**src/rtl/clk_div_pkg.sv**
```systemverilog
// rtl/clk_div_pkg.sv - shared constants, state type and helpers for the programmable divider
package clk_div_pkg;

  localparam int DEF_WIDTH = 8;
  localparam int DIV_MIN   = 2;

  typedef enum logic {
    RS_IDLE = 1'b0,
    RS_PEND = 1'b1
  } ratio_state_e;

  // Cycles spent low in one period: ceil(n/2).
  function automatic int unsigned half_ceil(input int unsigned n);
    return n - (n >> 1);
  endfunction

endpackage

```
**src/rtl/clk_div_prog_n_if.sv**
```systemverilog
// rtl/clk_div_prog_n_if.sv - ratio request/acknowledge bundle for the programmable divider
interface clk_div_prog_n_if
  import clk_div_pkg::*;
#(
  parameter int WIDTH = DEF_WIDTH
) ();

  logic [WIDTH-1:0] div_val;
  logic             div_load;
  logic             div_ack;
  logic             div_err;
  logic             busy;

  modport master (
    output div_val,
    output div_load,
    input  div_ack,
    input  div_err,
    input  busy
  );

  modport slave (
    input  div_val,
    input  div_load,
    output div_ack,
    output div_err,
    output busy
  );

endinterface

```
**src/rtl/clk_div_ratio_ctrl.sv**
```systemverilog
// rtl/clk_div_ratio_ctrl.sv - holds a pending divide ratio until the counter wraps
module clk_div_ratio_ctrl
  import clk_div_pkg::*;
#(
  parameter int WIDTH = DEF_WIDTH
) (
  input  logic             clk,
  input  logic             rst_n,
  clk_div_prog_n_if.slave  ctl,
  input  logic             wrap_i,
  output logic             apply_o,
  output logic [WIDTH-1:0] n_pend_o
);

  ratio_state_e     state_q, state_d;
  logic [WIDTH-1:0] n_pend_q, n_pend_d;
  logic             ack_q, ack_d;
  logic             err_q, err_d;

  assign apply_o  = (state_q == RS_PEND) && wrap_i;
  assign n_pend_o = n_pend_q;
  assign ctl.busy    = (state_q == RS_PEND);
  assign ctl.div_ack = ack_q;
  assign ctl.div_err = err_q;

  always_ff @(posedge clk or negedge rst_n) begin
    if (!rst_n) begin
      state_q  <= RS_IDLE;
      n_pend_q <= '0;
      ack_q    <= 1'b0;
      err_q    <= 1'b0;
    end else begin
      state_q  <= state_d;
      n_pend_q <= n_pend_d;
      ack_q    <= ack_d;
      err_q    <= err_d;
    end
  end

  // A request landing on the apply cycle overrides the return to idle.
  always_comb begin
    state_d  = state_q;
    n_pend_d = n_pend_q;
    ack_d    = 1'b0;
    err_d    = 1'b0;
    if (apply_o) begin
      state_d = RS_IDLE;
      ack_d   = 1'b1;
    end
    if (ctl.div_load) begin
      if (ctl.div_val < WIDTH'(DIV_MIN)) begin
        err_d = 1'b1;
      end else begin
        n_pend_d = ctl.div_val;
        state_d  = RS_PEND;
      end
    end
  end

endmodule

```
**src/rtl/clk_div_prog_n.sv**
```systemverilog
// rtl/clk_div_prog_n.sv - glitch-free programmable integer clock divider, low phase first
module clk_div_prog_n
  import clk_div_pkg::*;
#(
  parameter int WIDTH       = DEF_WIDTH,
  parameter int DEFAULT_DIV = 4
) (
  input  logic            clk,
  input  logic            rst_n,
  clk_div_prog_n_if.slave ctl,
  output logic            clk_out,
  output logic            clk_en
);

  logic [WIDTH-1:0] cnt_q, cnt_d;
  logic [WIDTH-1:0] n_cur_q, n_cur_d;
  logic             clk_out_q, clk_out_d;
  logic             clk_en_q, clk_en_d;
  logic [WIDTH-1:0] n_pend;
  logic [WIDTH-1:0] h;
  logic             wrap;
  logic             apply;

  assign wrap = (cnt_q == n_cur_q - WIDTH'(1));
  assign h    = WIDTH'(half_ceil(32'(n_cur_q)));

  clk_div_ratio_ctrl #(
    .WIDTH (WIDTH)
  ) u_ratio_ctrl (
    .clk      (clk),
    .rst_n    (rst_n),
    .ctl      (ctl),
    .wrap_i   (wrap),
    .apply_o  (apply),
    .n_pend_o (n_pend)
  );

  // New ratio and counter restart share the wrap edge, so no partial period exists.
  always_comb begin
    cnt_d     = wrap ? '0 : cnt_q + WIDTH'(1);
    n_cur_d   = apply ? n_pend : n_cur_q;
    clk_out_d = (cnt_q >= h);
    clk_en_d  = (cnt_q == h);
  end

  always_ff @(posedge clk or negedge rst_n) begin
    if (!rst_n) begin
      cnt_q     <= '0;
      n_cur_q   <= WIDTH'(DEFAULT_DIV);
      clk_out_q <= 1'b0;
      clk_en_q  <= 1'b0;
    end else begin
      cnt_q     <= cnt_d;
      n_cur_q   <= n_cur_d;
      clk_out_q <= clk_out_d;
      clk_en_q  <= clk_en_d;
    end
  end

  assign clk_out = clk_out_q;
  assign clk_en  = clk_en_q;

endmodule

```
**src/flat_wrapper.sv**
```systemverilog
// flat-port wrapper written by rule: the top's interface ports become plain ports
module clk_div_prog_n_flat import clk_div_pkg::*;
#(
  parameter int WIDTH       = DEF_WIDTH,
  parameter int DEFAULT_DIV = 4
)
  (clk, rst_n, clk_out, clk_en, ctl_div_val, ctl_div_load, ctl_div_ack, ctl_div_err, ctl_busy);
  clk_div_prog_n_if #(.WIDTH(WIDTH)) ctl_i ();
  input  logic clk;
  input  logic rst_n;
  output logic clk_out;
  output logic clk_en;
  input wire logic [$bits(ctl_i.div_val)-1:0] ctl_div_val;
  input wire logic [$bits(ctl_i.div_load)-1:0] ctl_div_load;
  output wire logic [$bits(ctl_i.div_ack)-1:0] ctl_div_ack;
  output wire logic [$bits(ctl_i.div_err)-1:0] ctl_div_err;
  output wire logic [$bits(ctl_i.busy)-1:0] ctl_busy;
  assign ctl_i.div_val = ctl_div_val;
  assign ctl_i.div_load = ctl_div_load;
  assign ctl_div_ack = ctl_i.div_ack;
  assign ctl_div_err = ctl_i.div_err;
  assign ctl_busy = ctl_i.busy;
  clk_div_prog_n #(.WIDTH(WIDTH), .DEFAULT_DIV(DEFAULT_DIV)) u_core (.clk(clk), .rst_n(rst_n), .ctl(ctl_i), .clk_out(clk_out), .clk_en(clk_en));
endmodule
```
**config.mk**
```make
export PLATFORM = ihp-sg13g2
export DESIGN_NAME = clk_div_prog_n_flat
export DESIGN_NICKNAME = d
export VERILOG_FILES = /design/src/rtl/clk_div_pkg.sv /design/src/rtl/clk_div_prog_n_if.sv /design/src/rtl/clk_div_ratio_ctrl.sv /design/src/rtl/clk_div_prog_n.sv /design/src/flat_wrapper.sv
export SDC_FILE = /design/constraint.sdc
export NUM_CORES = 1
export LEC_CHECK = 0
export BUFFER_PORTS_ARGS = -buffer_cell sg13g2_buf_2
export CORE_UTILIZATION = 36
export CTS_CLUSTER_DIAMETER = 50
export DETAILED_ROUTE_END_ITERATION = 7
export GPL_ROUTABILITY_DRIVEN = 0
export PLACE_DENSITY_LB_ADDON = 0.12
export SETUP_SLACK_MARGIN = 0.02
export SLEW_MARGIN = 5
export SYNTH_ARGS = -nofsm -noshare
export SYNTH_HDL_FRONTEND = slang
export SYNTH_SLANG_ARGS = --single-unit
export TNS_END_PERCENT = 100
```
**constraint.sdc**
```tcl
create_clock -name clk -period 1.7 [get_ports clk]
set_input_delay 0.34 -clock clk [delete_from_list [all_inputs] [get_ports clk]]
set_output_delay 0.34 -clock clk [all_outputs]
set_load 0.05 [all_outputs]
```
Word level (Yosys, flattened, before mapping)
Cells that the tools add are included.
- bits in registers: 29
- input port bits: 11
- output and inout bits: 5
- word-level logic and storage cells: 25
- add/subtract/negate cells: 3
- magnitude comparators: 2
- eq/ne operators: 2
- multiplexer cells: 7
- bitwise operators: 1
- reductions and logical operators: 2
- operators by type and width (kind ; count):
    equality test 8 bit ; 2
    adder 8 x 1 -> 8 bit, second input constant ; 1
    >= comparator 8 bit ; 1
    less-than comparator 8 x 2 -> 1 bit, second input constant ; 1
    two-way mux 8 bit ; 1
    subtractor 8 x 1 -> 8 bit, second input constant ; 1
    subtractor 8 x 7 -> 8 bit ; 1
    two-way mux 1 bit ; 6
    AND reduction 2 bit ; 1
    logical AND 1 bit ; 1
    NOT 1 bit ; 1

Depth between registers and ports, before layout
Gate-level depths: netlist (run 1).
- word-level depth: 6
- gate-level depth with buffers: 8
- mapped depth without buffers: 6

Cells and area by module
A second synthesis (run 1) with hierarchy kept.
- cells, all modules: 195
- area, all modules: 3146.0 µm²
- by module, submodules not included (module ; instances ; cells each ; area each (µm²) ; seq. area each (µm²)):
    clk_div_prog_n ; 1 ; 160 ; 2347.6 ; 881.8
    clk_div_ratio_ctrl ; 1 ; 35 ; 798.3 ; 538.9

Worst setup path before layout (run 1)
OpenSTA, ideal clock, no wires.
- path kind: flip-flop to flip-flop
- from: register u_core.n_cur_q[0]
- to: register u_core.n_cur_q[4]
- library setup time: 0.122 ns
- data arrival time: 1.145 ns
- data required time: 1.578 ns
- path slack: 0.433 ns
- stages on the path, launching flop included: 9
- period minus slack after synthesis: 1.267 ns
- cell sequence: dfrbpq_1 > buf_8 > or2_2 > nor3_2 > a22oi_1 > a221oi_1 > and3_1 > buf_8 > mux2_1
- word-level cells in the longest chain between the ends: 3
- ends and longest elaborated chain (item ; RTL line ; RTL):
    start: declaration ; clk_div_prog_n.sv:16 ; logic [WIDTH-1:0] n_cur_q, n_cur_d;
    start signal: assignment ; clk_div_prog_n.sv:49 ; n_cur_q <= WIDTH'(DEFAULT_DIV);
    start signal: assignment ; clk_div_prog_n.sv:54 ; n_cur_q <= n_cur_d;
    subtractor 8 x 1 -> 8 bit ; clk_div_prog_n.sv:24 ; assign wrap = (cnt_q == n_cur_q - WIDTH'(1));
    equality test 8 bit ; clk_div_prog_n.sv:24 ;
    logical AND 1 bit ; clk_div_ratio_ctrl.sv:20 ; assign apply_o = (state_q == RS_PEND) && wrap_i;
    named net u_core.apply ; clk_div_prog_n.sv:22 ; logic apply;
The timed path passes the listed nets, and every way through them passes these cells.
A chain may end at the register's enable or synchronous reset.

Worst setup path in the final report (run 1)
- from: register u_core.n_cur_q[0]
- to: register u_core.clk_en_q, in the netlist u_core.clk_en
- word-level cells in the longest chain between the ends: 2
- ends and longest elaborated chain (item ; RTL line ; RTL):
    subtractor 8 x 7 -> 8 bit ; clk_div_pkg.sv:14 ; return n - (n >> 1);
    equality test 8 bit ; clk_div_prog_n.sv:43 ; clk_en_d = (cnt_q == h);
    named net u_core.clk_en_d ; clk_div_prog_n.sv:18 ; logic clk_en_q, clk_en_d;
    end signal: assignment ; clk_div_prog_n.sv:56 ; clk_en_q <= clk_en_d;
    end: declaration ; clk_div_prog_n.sv:18 ;
The timed path passes the listed nets, and every way through them passes these cells.

==> flow_summary_export.csv, run 1 <==
group,metric,value,unit
outcome,status,"finished clean",
critical_path,cp-end-kind,"register",
global_routing,grt_first_pass_wirelength,9170,um
worst_hold_path,holdCritStartpoint,"ctl_div_load",
critical_path,start_kind,"register",
die,io_pins,16,
routing,wl_metal3,2190,um
sta,fmax,662,MHz
clock_network,clk_latency,0.22,ns
clock_network,cts-resized-gates,0,
routing,drc,0,
worst_hold_path,hold_path_depth,2,
cells_and_area,diodes,0,
die,start_util,37.6,%
cells_and_area,multi_input_area,0.00161,sq mm
clock_network,hold_buffers,0,
global_routing,grt_pass1_vias,1480,
logic_synthesis,syn_area_per_cell,16.7,sq um
sta,fanout_violations,0,
pwr,p_leak,326,nW
logic_synthesis,ys_warn_count,1,
pwr,ir_drop,6.46,mV
routing,ant_nets,0,
die,rows,24,
clock_network,clock_path_buffers,2,
clock_network,htreeDepth,3,
die,die_h,129,um
critical_path,cp.required,1.80,ns
logic_synthesis,syn_inst,192,
logic_synthesis,yosys.area.top_type,"dfrbpq_1",
sta,max_slew_margin,87.9,%
cells_and_area,n_fill_cell,563,
critical_path,reg2reg_setup_slack,0.19,ns
cells_and_area,area_growth,8.26,%
job,drv_cap,0,
sta,rsz0062_at_grt,"false",
logic_synthesis,synth_nets,203,
logic_synthesis,netlist_area,0.00321,sq mm
die,fp.dieW,129,um
cells_and_area,layout_commonest_cell,"dfrbpq_1",
placement,place_inst,211,
sta,hold_violations,0,
routing,viasPerCell,6.30,
worst_hold_path,min_path_type,"primary input to register",
global_routing,grt_usage,5.15,%
die,num_tap_cells,0,
critical_path,setup.worst_path.start,"u_core.n_cur_q[0]",
logic_synthesis,ys_ff_latch,29,
pwr,totalPowerFinal,2.86,mW
cells_and_area,seqCellArea,0.00142,sq mm
clock_network,cts_setup_buffers,0,
routing,wl_metal4,144,um
logic_synthesis,synth.area.top_cells,"dfrbpq_1, mux2_1, nor2_1",
routing,metal2Wirelength,3040,um
sta,finalCritPeriodShare,88.8,%
logic_synthesis,synth_top_area_share,44.3,%
pwr,power.density,824,mW/mm^2
critical_path,reg2reg_depth,7,
sta,tightest_slew,0.304,ns
clock_network,cts_buffers,9,
global_routing,grt-ovfl-total,0,
die,core,0.00853,sq mm
placement,io_buffers,15,
die,fp.dieArea,0.0167,sq mm
critical_path,critPathArrivalTime,1.61,ns
sta,fin_setup_tns,0,ns
sta,layout_min_cycle_time,1.51,ns
routing,vias,1405,
critical_path,critPathKind,"register to register",
critical_path,crit_fanout,7,
cells_and_area,fin_nets,233,
cells_and_area,post-route-util,40.7,%
cells_and_area,layout-drive-gt1-share,13.0,%
logic_synthesis,seq_area_frac_synth,44.3,%
routing,firstDrtPassIters,4,
global_routing,antenna_found_initial,0,
logic_synthesis,synth.distinct_cells,30,
sta,drv_slew,0,
placement,place_hpwl,4150,um
global_routing,grt_max_degree,9,
clock_network,clk_pin_slew,0.04,ns
routing,drt-total-wl,5370,um
sta,setup_viol,0,
sta,skew,0.00472,ns
routing,avgRoutedWirePerCell,24.1,um
clock_network,cts_tree,"done",
cells_and_area,final_cell_mix,"dfrbpq_1, mux2_1, nor2_1, buf_1, buf_2",
critical_path,rr_startpoint,"u_core.n_cur_q[0]",
routing,drt_iter0_drc,49,
clock_network,clock_sinks,29,
clock_network,ctsRootBufferMaster,"buf_4",
cells_and_area,stdcell_count,223,
## critical path, cell delays in order, from the launching register on
cell and delay [ns]:
dfrbpq_1 0.24, buf_1 0.15, nand3b_1 0.30, nor2_1 0.20, nand2_1 0.14, mux2_1 0.17
nand4_1 0.11, a21oi_1 0.08
## registers in the layout, indices dropped and copies added, names as in the netlist
signal and cells:
u_core.clk_en 1, u_core.clk_out 1, u_core.cnt_q 8, u_core.n_cur_q 8, u_core.u_ratio_ctrl.ctl.busy 1, u_core.u_ratio_ctrl.ctl.div_ack 1, u_core.u_ratio_ctrl.ctl.div_err 1, u_core.u_ratio_ctrl.n_pend_o 8
## synthesized netlist by cell type (all sizes together)
cell,count
a22oi,5
and2,2
nand2,8
and3,2
nand2b,4
mux2,20
or2,3
xor2,7
nor4,3
a21oi,11
a21o,4
a221oi,2
inv,7
or3,2
nand3b,2
dfrbpq,29
o21ai,8
nor2,21
nor3,8
buf,12
nand4,2
nor2b,12
xnor2,10
nand3,8
## stage by stage
step | area [sq um] | setup slack, ns | hold WS [ns]
6_report | 3470 | 0.190 | 0.277
5_1_grt | 3470 | 0.0220 | 0.254
4_1_cts | 3470 | 0.143 | 0.267
3_5_place_dp | 3320 | 0.149 | 0.310
3_3_place_gp | 3320 | 0.197 | 0.309
2_1_floorplan | 3210 | 0.433 | 0.299
## metal layers
metal | global-route usage (%) | share of wire (%) | up-vias
Metal3 | 7.50 | 41 | 33
Metal4 | 0 | 2.7 | 0
Metal1 | - | - | 741
Metal2 | 13.8 | 56 | 631
Metal5 | 0 | 0 | -
## power breakdown
group          internal (mW)  switching, mW
combinational          0.529          0.563
sequential              1.21          0.187
clock                  0.198          0.170
## final cells by class
type,instances,share of cell area [%]
Clock buffer,9,3.76
Timing Repair Buffer,31,7.27
Multi-Input combinational cell,144,46.5
Inverter,7,1.10
Clock inverter,3,0.470
Sequential cell,29,40.9
## worst paths after layout
kind,to
worst max-delay path,u_core.clk_en
min in group asynchronous,u_core.u_ratio_ctrl.n_pend_o[5]
max in group asynchronous,u_core.clk_en
worst max register to register,u_core.clk_en
worst min-delay path,u_core.u_ratio_ctrl.ctl.div_err
worst min register to register,u_core.n_cur_q[0]
## cells by family (layout without fill, tap and decap cells)
logic type             count (synthesis)  count (layout)  synth area share (%)
flip-flops                            29              29                  44.3
multiplexers                          20              20                  11.3
AND/OR/NAND/NOR                       77              77                  21.7
XOR/XNOR                              17              17                  7.70
buffers and inverters                 19              50                  5.38
AO/OA/AOI/OAI                         30              30                  9.56
Note: power is estimated with default switching activity, not from simulation.
==> inputs of run 2 (changes only) <==
==> constraint.sdc (replaced) <==
create_clock -name clk -period 1.25 [get_ports clk]
set_input_delay 0.25 -clock clk [delete_from_list [all_inputs] [get_ports clk]]
set_output_delay 0.25 -clock clk [all_outputs]
set_load 0.05 [all_outputs]
==> flow_summary_export.csv, run 2 (synthesized netlist as in run 1, its figures left out) <==
group,metric,value,unit
sta,fin_setup_tns,-0.438,ns
die,core,0.00853,sq mm
critical_path,start_kind,"register",
global_routing,grt_first_pass_wirelength,9400,um
placement,dpl_cell_area,0.00352,sq mm
worst_hold_path,min_path_type,"primary input to register",
sta,fmax,760,MHz
global_routing,grt_max_degree,9,
cells_and_area,diodes,0,
critical_path,critPathArrivalTime,1.42,ns
routing,viasPerCell,5.74,
critical_path,crit_fanout,6,
job,drv_cap,0,
die,num_tap_cells,0,
routing,vias,1475,
sta,fanout_violations,0,
pwr,pwr-share-comb,44.9,%
routing,drt-total-wl,5820,um
pwr,ir_drop,9.05,mV
die,rows,24,
global_routing,grt_pass1_vias,1497,
die,start_util,37.6,%
critical_path,cp.required,1.36,ns
routing,drc,0,
die,io_pins,16,
sta,setup_viol,8,
placement,io_buffers,15,
cells_and_area,area_growth,22.0,%
pwr,pwr-share-clk,12.8,%
critical_path,critPathBufInv,2,
sta,rsz0062_at_grt,"true",
clock_network,clock_sinks,29,
critical_path,cp_cell_sequence,"or2_2 -> buf_1 -> nor4_2 -> a21o_1 -> and3_2 -> buf_8 -> mux2_1",
pwr,p_int,2.94,mW
clock_network,ctsRootBufferMaster,"buf_4",
die,fp.dieArea,0.0167,sq mm
routing,firstDrtPassIters,4,
clock_network,cts_tree,"done",
global_routing,grt-ovfl-total,0,
clock_network,cts_buffers,9,
clock_network,htreeDepth,3,
die,fp.dieW,129,um
sta,drv_slew,0,
sta,layout_min_cycle_time,1.32,ns
clock_network,clk_latency,0.23,ns
cells_and_area,final_cell_mix,"buf_1, dfrbpq_1, mux2_1, buf_2",
routing,ant_nets,0,
cells_and_area,layout-drive-gt1-share,24.1,%
pwr,p_leak,308,nW
cells_and_area,post-route-cell-area,0.00391,sq mm
critical_path,max_stage_delay,0.21,ns
sta,hold_violations,0,
pwr,switching_share,32.1,%
global_routing,antenna_found_initial,0,
routing,drt_iter0_drc,89,
pwr,netSwitchingPower,1.39,mW
sta,tightest_slew,0.262,ns
placement,place_hpwl,4470,um
clock_network,clock_path_buffers,2,
critical_path,cp-end-kind,"register",
critical_path,cp_top_family,"simple AND/OR/NAND/NOR gates",
sta,skew,0.00634,ns
routing,avgRoutedWirePerCell,22.6,um
pwr,p_seq_share,42.2,%
sta,max_slew_margin,89.6,%
clock_network,hold_buffers,0,
critical_path,critPathSlowestCell,"dfrbpq_2",
die,die_h,129,um
global_routing,grt_usage,5.23,%
sta,setup_ws,-0.0659,ns
cells_and_area,fin_nets,263,
cells_and_area,n_fill_cell,523,
outcome,status,"complete, but fails checks",
cells_and_area,layout_commonest_cell,"buf_1",
sta,finalCritPeriodShare,105,%
critical_path,critPathKind,"register to register",
pwr,power.density,1110,mW/mm^2
outcome,violations,"setup timing",
clock_network,clk_pin_slew,0.04,ns
run 2: cell types whose count changed in the layout (fill, tap and decap cells not counted), sizes merged:
cell,previous run,this run
buf,40,74
run 2: power groups by stage:
stage / logic [mW] / registers (mW) / clock network [mW]
floorplan: 1.27 / 1.83 / 0
global placement: 1.68 / 1.81 / 0
detailed placement: 1.73 / 1.83 / 0
CTS: 1.83 / 1.82 / 0.570
global route: 2.14 / 1.86 / 0.615
finish: 1.94 / 1.83 / 0.554
run 2: layer usage:
layer / vias to the layer above / track usage, % / wire, um / share of wire (%)
Metal4: 0 / 0 / 65 / 1.1
Metal5: - / 0 / 0 / 0
Metal1: 809 / - / - / -
Metal2: 648 / 14.2 / 3410 / 59
Metal3: 18 / 7.50 / 2340 / 40
run 2: final timing paths:
path	from	to	slack, ns	cells past startpoint
setup / recovery	u_core.n_cur_q[1]	u_core.n_cur_q[7]	-0.07	7
hold / removal	ctl_div_load	u_core.u_ratio_ctrl.ctl.div_err	0.19	2
setup reg to reg	u_core.n_cur_q[1]	u_core.n_cur_q[7]	-0.07	7
hold reg to reg	u_core.u_ratio_ctrl.ctl.busy	u_core.u_ratio_ctrl.ctl.busy	0.31	2
max in group asynchronous	rst_n	u_core.cnt_q[6]	0.66	2
min in group asynchronous	rst_n	u_core.n_cur_q[6]	0.25	1
run 2: through the flow:
stage / hold WS (ns) / util (%) / power (mW) / worst slack, ns / cells
floorplan: 0.299 / - / 3.11 / 0.0137 / 192
global placement: 0.300 / 41.2 / 3.49 / -0.136 / 234
detailed placement: 0.309 / 41.2 / 3.56 / -0.113 / 234
CTS: 0.175 / 44.5 / 4.23 / -0.0739 / 253
global route: 0.174 / 45.8 / 4.62 / -0.139 / 257
finish: 0.186 / 45.8 / 4.33 / -0.0659 / 257
run 2: worst reg2reg max path: cells and delay by family (launching register included):
| family | cells | stage delay [ns] |
|---|---|---|
| and+or+nand+nor | 3 | 0.50 |
| DFF | 1 | 0.21 |
| buffers and inverters | 2 | 0.17 |
| AOI/OAI and AO/OA | 1 | 0.16 |
| muxes | 1 | 0.15 |
run 2: area by class of cell:
cell class	instances	area, sq um	share of cell area (%)
multi-input combinational	144	1690	43.1
sequential	29	1430	36.5
timing repair buffer	61	584	14.9
clock buffer	13	160	4.08
inverter	7	38.1	0.974
clock inverter	3	16.3	0.417
run 2: timing repair:
item	in CTS	in global routing
resized for setup	16	18
setup endpoints to repair	19	20
setup buffers	3	4
pin swaps	10	9
